File: config.mk
export PLATFORM = ihp-sg13g2
export DESIGN_NAME = ram128_arbiter
export DESIGN_NICKNAME = d
export VERILOG_FILES = /design/src/rtl/ram128_pkg.sv /design/src/rtl/ram128_rr_arb.sv /design/src/rtl/ram128_arbiter.sv
export SDC_FILE = /design/constraint.sdc
export NUM_CORES = 1
export LEC_CHECK = 0
export BUFFER_PORTS_ARGS = -buffer_cell sg13g2_buf_2
export CAP_MARGIN = 20
export CORE_MARGIN = 17
export CORE_UTILIZATION = 43
export CTS_BUF_LIST = sg13g2_buf_16
export CTS_CLUSTER_DIAMETER = 60
export DETAILED_ROUTE_END_ITERATION = 16
export GPL_TIMING_DRIVEN = 0
export HOLD_SLACK_MARGIN = 0.03
export PLACE_DENSITY_LB_ADDON = 0.12
export SYNTH_ARGS = -nofsm -noshare
export SYNTH_HDL_FRONTEND = slang
export SYNTH_SLANG_ARGS = --single-unit
File: constraint.sdc
create_clock -name CLK -period 1 [get_ports CLK]
set_clock_uncertainty 0.1 [all_clocks]
set_input_delay 0.15 -clock CLK [delete_from_list [all_inputs] [get_ports CLK]]
set_output_delay 0.15 -clock CLK [all_outputs]
set_load 0.01 [all_outputs]
File: src/rtl/ram128_pkg.sv
// Shared types and constants for the 128x32 SRAM sequencer/arbiter.
package ram128_pkg;

  typedef enum logic {INIT, RUN} state_e;
  typedef enum logic {PORT_A, PORT_B} port_e;

  localparam int unsigned RAM_DEPTH  = 128;
  localparam int unsigned BYTE_LANES = 4;
  localparam logic [BYTE_LANES-1:0] WE_FULL = 4'hF;

endpackage

File: src/rtl/ram128_rr_arb.sv
// Two-way round-robin arbiter; the pointer only moves when both ports contend.
module ram128_rr_arb
  import ram128_pkg::*;
(
  input  logic  i_clk,
  input  logic  i_rst,
  input  logic  i_en,
  input  logic  i_req_a,
  input  logic  i_req_b,
  output logic  o_gnt_a,
  output logic  o_gnt_b,
  output port_e o_winner
);

  port_e r_ptr;
  port_e w_winner;

  always_comb begin
    w_winner = PORT_A;
    if (i_req_a && i_req_b) begin
      w_winner = r_ptr;
    end else if (i_req_b) begin
      w_winner = PORT_B;
    end
  end

  assign o_winner = w_winner;
  assign o_gnt_a  = i_en & i_req_a & (w_winner == PORT_A);
  assign o_gnt_b  = i_en & i_req_b & (w_winner == PORT_B);

  always_ff @(posedge i_clk) begin
    if (i_rst) begin
      r_ptr <= PORT_A;
    end else if (i_en && i_req_a && i_req_b) begin
      r_ptr <= (w_winner == PORT_A) ? PORT_B : PORT_A;
    end
  end

endmodule

File: src/rtl/ram128_arbiter.sv
// Zero-fill sequencer plus round-robin front end for a single-port 128x32 SRAM
// with registered read and byte write enables.
module ram128_arbiter
  import ram128_pkg::*;
#(
  parameter int unsigned ADDR_W    = 7,
  parameter int unsigned DATA_W    = 32,
  parameter int unsigned INIT_ZERO = 1
) (
  input  logic                  CLK,
  input  logic                  RST,
  input  logic                  a_req,
  input  logic [ADDR_W-1:0]     a_addr,
  output logic                  a_gnt,
  output logic                  a_rvalid,
  output logic [DATA_W-1:0]     a_rdata,
  input  logic                  b_req,
  input  logic [DATA_W/8-1:0]   b_we,
  input  logic [ADDR_W-1:0]     b_addr,
  input  logic [DATA_W-1:0]     b_wdata,
  output logic                  b_gnt,
  output logic                  b_rvalid,
  output logic [DATA_W-1:0]     b_rdata,
  output logic                  init_done,
  output logic                  ram_en,
  output logic [ADDR_W-1:0]     ram_addr,
  output logic [DATA_W-1:0]     ram_wdata,
  output logic [DATA_W/8-1:0]   ram_we,
  input  logic [DATA_W-1:0]     ram_rdata
);

  state_e              r_state;
  state_e              w_state_d;
  logic [ADDR_W-1:0]   r_cnt;
  logic [ADDR_W-1:0]   r_addr;
  logic [DATA_W-1:0]   r_wdata;
  logic                r_tag_vld;
  port_e               r_tag_port;
  logic                w_run;
  logic                w_init;
  logic                w_gnt_a;
  logic                w_gnt_b;
  port_e               w_winner;

  // Outputs are forced to their reset values while RST is high, so a response
  // already tagged when reset arrives is never presented.
  assign w_run  = (r_state == RUN) && !RST;
  assign w_init = (r_state == INIT) && !RST;

  ram128_rr_arb u_arb (
    .i_clk    (CLK),
    .i_rst    (RST),
    .i_en     (w_run),
    .i_req_a  (a_req),
    .i_req_b  (b_req),
    .o_gnt_a  (w_gnt_a),
    .o_gnt_b  (w_gnt_b),
    .o_winner (w_winner)
  );

  always_comb begin
    w_state_d = r_state;
    ram_en    = 1'b0;
    ram_we    = '0;
    ram_addr  = r_addr;
    ram_wdata = r_wdata;
    if (w_init) begin
      ram_en    = 1'b1;
      ram_we    = '1;
      ram_addr  = r_cnt;
      ram_wdata = '0;
      if (r_cnt == '1) begin
        w_state_d = RUN;
      end
    end else if (w_gnt_a) begin
      ram_en   = 1'b1;
      ram_addr = a_addr;
    end else if (w_gnt_b) begin
      ram_en    = 1'b1;
      ram_we    = b_we;
      ram_addr  = b_addr;
      ram_wdata = b_wdata;
    end
  end

  always_ff @(posedge CLK) begin
    if (RST) begin
      r_state    <= (INIT_ZERO != 0) ? INIT : RUN;
      r_cnt      <= '0;
      r_addr     <= '0;
      r_wdata    <= '0;
      r_tag_vld  <= 1'b0;
      r_tag_port <= PORT_A;
    end else begin
      r_state <= w_state_d;
      if (w_init) begin
        r_cnt <= r_cnt + ADDR_W'(1);
      end
      // Idle cycles keep presenting the last address/data to the macro.
      if (ram_en) begin
        r_addr  <= ram_addr;
        r_wdata <= ram_wdata;
      end
      r_tag_vld  <= w_gnt_a | (w_gnt_b & (b_we == '0));
      r_tag_port <= w_winner;
    end
  end

  assign init_done = w_run;
  assign a_gnt     = w_gnt_a;
  assign b_gnt     = w_gnt_b;
  assign a_rvalid  = r_tag_vld && (r_tag_port == PORT_A) && !RST;
  assign b_rvalid  = r_tag_vld && (r_tag_port == PORT_B) && !RST;
  assign a_rdata   = a_rvalid ? ram_rdata : '0;
  assign b_rdata   = b_rvalid ? ram_rdata : '0;

endmodule

==> results of run 1 <==
==> cell families after synthesis <==
family                 after synthesis  synth area share
AO/OA/AOI/OAI                      104             0.169
XOR/XNOR                             7            0.0173
buffers and inverters               45            0.0656
flip-flops                          50             0.418
multiplexers                         4            0.0124
other                                1           0.00124
AND/OR/NAND/NOR                    230             0.317
==> synthesized netlist by cell type <==
library cell,number
a21o_1,10
a21oi_1,49
a221oi_1,1
a22oi_1,3
and2_1,78
buf_1,22
buf_2,6
buf_4,8
dfrbpq_1,50
inv_1,8
inv_4,1
mux2_1,4
nand2_1,108
nand2b_1,6
nand3_1,3
nand4_1,1
nor2_1,22
nor2b_1,5
nor3_1,4
nor4_1,3
o21ai_1,41
tiehi,1
xnor2_1,5
xor2_1,2
==> sequential cells by signal, indices dropped and copies added, names as in the netlist <==
name and cells:
r_tag_port 1, u_arb.r_ptr 1, r_state 1, r_addr 7, r_cnt 7, r_tag_vld 1
r_wdata 32
==> worst max path at each step <==
| stage | startpoint | end | slack, ps | depth (start not counted) |
|---|---|---|---|---|
| final | u_arb.r_ptr | ram_wdata[13] | -470 | 10 |
| after global routing | u_arb.r_ptr | ram_wdata[28] | -560 | 9 |
| after CTS | u_arb.r_ptr | ram_wdata[7] | -430 | 10 |
| after detailed placement | a_req | ram_wdata[10] | -1080 | 12 |
| after global placement | RST | ram_addr[4] | -240 | 10 |
| after floorplan | RST | ram_addr[4] | -100 | 9 |
==> what timing repair did <==
action | CTS | global route
hold endpoints to repair | 0 | 0
pin swaps | 82 | 56
setup buffers | 53 | 31
gates resized for setup | 183 | 79
endpoints found under the setup margin | 161 | 161
==> routing by layer <==
layer   track usage  part of all wire  vias to the layer above
Metal1            -                 -                     2130
Metal2        0.301              0.53                     2104
Metal3        0.176              0.43                      159
Metal4     0.000611             0.048                        2
Metal5            0                 0                        -
==> power by group through the flow <==
stage	clock [mW]	sequential (mW)	combinational, mW
after floorplan	0	2.77	0.206
after global placement	0	2.77	0.383
after detailed placement	0	2.77	0.403
after CTS	1.99	2.75	0.546
after global routing	2.09	2.75	0.649
final	1.98	2.75	0.609
==> through the flow <==
stage / utilization / setup WS (ps) / std cells
after detailed placement: 0.647 / -1080 / 717
after global routing: 0.856 / -557 / 796
after global placement: 0.631 / -239 / 687
after floorplan: - / -99.5 / 490
final: 0.856 / -467 / 796
after CTS: 0.803 / -426 / 781
==> layout make-up <==
cell class,count,area [sq um],area share
flip-flops and latches,50,2460,0.218
multi-input cells,345,3390,0.300
repair buffers,296,3760,0.334
tie cells,50,363,0.0322
clock buffers,9,408,0.0362
plain buffers,31,780,0.0692
clock inverters,6,32.7,0.00290
inverters,9,85.3,0.00756
==> worst reg2reg max path: stages, from the launching register on <==
cell      delay, ps
dfrbpq_2        200
nand2b_1        110
buf_8           120
inv_8            30
nand3_1          90
buf_4           110
buf_8            80
buf_16           70
a21oi_2          80
buf_1            90
o21ai_1          60
==> impl_metrics.toml, run 1 <==
[critical_path]
critical-path-slowest-cell = "dfrbpq_2"
critPathArrivalTime_ps = 1220
reg2reg_to = "r_addr[0]"
end_kind = "output port"
crit_path_max_fanout = 8
critPathBufInv = 5
critical_path.max_stage_delay_ps = 180
startpoint_type = "flip-flop"
worstPathCellList = "nand2b_1, buf_2, nand2_2, a21o_1, buf_8, buf_16, buf_16, nand2_2, o21ai_1, buf_2"
critical-path-top-delay-family = "buffers and inverters"
cp.required_ps = 750
rrSetupSlack_ps = -250
worstSetupPathType = "flip-flop to output port"
r2r.worst_path.cells = 10
reg2reg_from = "r_state"

[global_route]
antenna_found_initial = 0
grt_pass1_vias = 4232
globalRoute.totalOverflow = 0
grt_pass1_wl_um = 29700
grt_max_degree = 9
grtUsageTotal = 0.116

[clock_tree]
hold_buffers = 0
clk_latency_ps = 160
cts_max_level = 3
cts-buffers-inserted = 9
cts_tree = "done"
root_buffer = "buf_16"
cts_buffer_depth = 2
clk_pin_slew_worst_paths_ps = 30
cts_sinks = 50

[finish]
layout_commonest_cell = "buf_2"
final_nets = 878
layout_common_cells = "buf_2 (208), and2_1 (75), nand2_2 (60), tiehi (50), nand2_1 (48)"
diodes = 0
fillCellCount = 431
area_delta_synth_final_pct = 92.3
final_area_sq_mm = 0.0113
drive_gt1_frac = 0.489

[yosys]
syn_inst = 441
synth_largest_area_cell = "dfrbpq_1"
synth.distinct_cells = 24
syn_area_per_cell_sq_um = 13.3
ys_ff_latch = 50
synth.area.top_cells = "dfrbpq_1 (42%), nand2_1 (13%), and2_1 (12%), a21oi_1 (7.6%), o21ai_1 (6.3%)"
yosys_warnings = 1
synth_top_area_frac = 0.418
ys_seq_area_frac = 0.418
synthesis.area_sq_mm = 0.00586

[sta]
rsz0062_at_grt = "yes"
setup_tns_ps = -38270
worst_pin_slew_ps = 240
finalSetupViolations = 156
fanout_violations = 0
period_share = 1.47
finalWorstSetupSlack_ps = -467
timing_max_transition_violations_final = 0
finalHoldViolations = 0
holdWs_ps = 59.0
slew_headroom = 0.904
fmax_ghz = 0.682
fin_crit_ps = 1470

[power_and_ir_drop]
p_comb_frac = 0.114
power_mw = 5.34
p_sw_uw = 943
ir_drop_uv = 7030
switching_share = 0.177
p_leak_nw = 265
power.clock.fraction = 0.371
p_per_area_mw_per_mm2 = 474
seq_power_share = 0.515
p_int_mw = 4.40

[min_path]
hp-start = "b_wdata[19]"
hold_path_depth = 3
holdPathEnd = "r_wdata[19]"
hold_path.class = "primary input to flip-flop"

[floorplanning]
core.rowCount = 30
fp.dieH_um = 151
start_util = 0.445
dieArea_sq_mm = 0.0227
die_x_um = 151
tapCellCount = 0
fp.coreArea_sq_mm = 0.0132
io_pins = 199

[drt]
drt_iter0_markers = 249
post_drt_wl_per_cell_um = 28.0
drt_pre_antenna_iters = 4
vias = 4395
drcViolationCount = 0
wl_metal3_um = 9490
wl_um = 22300
ant_nets = 0
wl_metal2_um = 11700
wl_metal4_um = 1070
vias_per_cell = 5.52

[place]
port_buffers = 197
gp_congestion = 0.593
place_hpwl_um = 14800
place_area_sq_mm = 0.00853

[flow_run]
maxCapViolCount = 0

[status]
status = "complete, but fails checks"
violations = "negative setup slack"
Note: power is estimated with default switching activity, not from simulation.
==> run 2: changes to the inputs <==
GPL_TIMING_DRIVEN = not set   (was 0)
==> run 2 against run 1 <==
Compared with the run above:
- the run still ends with negative setup slack unresolved
- flip-flop and latch count unchanged
- total power decreased by 2.5%
- cell count is 1.6% higher
- critical path depth is 3 lower
- utilization decreased by 5.0 points
- routed wire length is 13% lower
- critical endpoint is now ram_wdata[26]
- sequential power about the same
- die area stayed put
- global-route usage is 0.99 points lower
- combinational power shrank 13%
==> impl_metrics.toml, run 2 (synthesis results as in run 1) <==
[status]
status = "complete, but fails checks"
violations = "negative setup slack"

[sta]
fmax_ghz = 0.742
fanout_violations = 0
period_share = 1.35
worst_pin_slew_ps = 203
finalWorstSetupSlack_ps = -347
finalHoldViolations = 0
finalSetupViolations = 146
rsz0062_at_grt = "yes"
fin_crit_ps = 1350
timing_max_transition_violations_final = 0
setup_tns_ps = -26340
slew_headroom = 0.919

[critical_path]
worstSetupPathType = "flip-flop to output port"
critPathArrivalTime_ps = 1100
critical-path-slowest-cell = "dfrbpq_1"
end_kind = "output port"
startpoint_type = "flip-flop"
cp.required_ps = 750
crit_path_max_fanout = 7
critical-path-top-delay-family = "simple AND/OR/NAND/NOR gates"
critical_path.max_stage_delay_ps = 170
critPathBufInv = 2
worstPathCellList = "nand2b_2, and2_2, buf_8, nand2_2, o21ai_1, a21o_1, buf_2"

[drt]
drt_iter0_markers = 290
ant_nets = 0
vias = 4163
wl_um = 19400
drcViolationCount = 0
drt_pre_antenna_iters = 4
post_drt_wl_per_cell_um = 24.0
vias_per_cell = 5.15

[finish]
drive_gt1_frac = 0.491
layout_commonest_cell = "buf_2"
largest_register_ffs = 32
fin_cells = 809
final_nets = 891
regMostFlops = "r_wdata"
area_delta_synth_final_pct = 81.1
largestRegisters = "r_wdata x32, r_addr x7, r_cnt x7"
diodes = 0
layout_common_cells = "buf_2 (230), and2_1 (75), buf_1 (61), nand2_1 (56), nand2_2 (52)"

[place]
port_buffers = 198
gp_congestion = 0.560
place_hpwl_um = 14900
numPlacedInstances = 780

[power_and_ir_drop]
p_per_area_mw_per_mm2 = 491
p_leak_nw = 268
ir_drop_uv = 14100
power_mw = 5.21

[clock_tree]
clk_pin_slew_worst_paths_ps = 20
cts_buffer_depth = 2
cts_max_level = 3
root_buffer = "buf_16"
cts-buffers-inserted = 9
cts_tree = "done"
cts_sinks = 50
clk_latency_ps = 160

[floorplanning]
fp.dieH_um = 151
tapCellCount = 0
die_x_um = 151
dieArea_sq_mm = 0.0227
start_util = 0.445
fp.coreArea_sq_mm = 0.0132
core.rowCount = 30
io_pins = 199

[global_route]
antenna_found_initial = 0
grt_max_degree = 9
grt_pass1_vias = 4143
globalRoute.totalOverflow = 0
grt_pass1_wl_um = 27400
grtUsageTotal = 0.106

[min_path]
hold_path.class = "primary input to flip-flop"

[flow_run]
maxCapViolCount = 0
run 2: cell types whose count changed in the layout (fill, tap and decap cells not counted), sizes merged:
cell  delta
buf     +13
run 2: timing repair:
action                     in CTS  in global routing
resized for setup              94                 85
hold buffers                    0                  0
pin swaps                      90                 35
setup buffers                  14                 17
setup endpoints to repair     159                160
run 2: area by class of cell:
| cell class | count | area (sq um) |
|---|---|---|
| inverters | 9 | 72.6 |
| clock inverters | 6 | 32.7 |
| clock buffers | 9 | 408 |
| flip-flops and latches | 50 | 2450 |
| repair buffers | 340 | 3800 |
| multi-input cells | 345 | 3490 |
| fillers | 550 | 2550 |
| tie cells | 50 | 363 |
run 2: final timing paths:
check	startpoint	endpoint	slack (ps)	depth (start not counted)
setup / recovery	u_arb.r_ptr	ram_wdata[26]	-350	7
setup reg to reg	r_state	r_addr[4]	-160	9
hold reg to reg	r_addr[2]	r_addr[2]	200	2
hold / removal	b_wdata[7]	r_wdata[7]	120	4
run 2: worst register-to-register path, stage by stage (launching register included):
cell      delay [ps]
dfrbpq_2         190
nand2b_1          90
buf_8            100
inv_8             20
buf_2             70
buf_8             70
and2_1            90
a22oi_1           80
buf_1             90
a221oi_1         130
run 2: power breakdown:
group	switching, mW	internal (mW)
Combinational	0.257	0.272
Sequential	0.00981	2.74
Clock	0.607	1.33
Total	0.874	4.34
run 2: routing by layer:
metal | share of wire | GRT usage | routed length (um) | vias to the layer above
Metal5 | 0 | 0 | 0 | -
Metal4 | 0.029 | 0.000611 | 567 | 0
Metal3 | 0.44 | 0.161 | 8590 | 118
Metal1 | - | - | - | 2156
Metal2 | 0.53 | 0.275 | 10200 | 1889
run 2: stage by stage:
stage	worst slack, ps	area (sq um)	util	hold slack (ps)
after detailed placement	-264	8960	0.680	187
final	-347	10600	0.806	125
after floorplan	-99.5	6520	-	161
after CTS	-329	10100	0.768	108
after global placement	-222	8950	0.680	175
after global routing	-432	10600	0.806	115
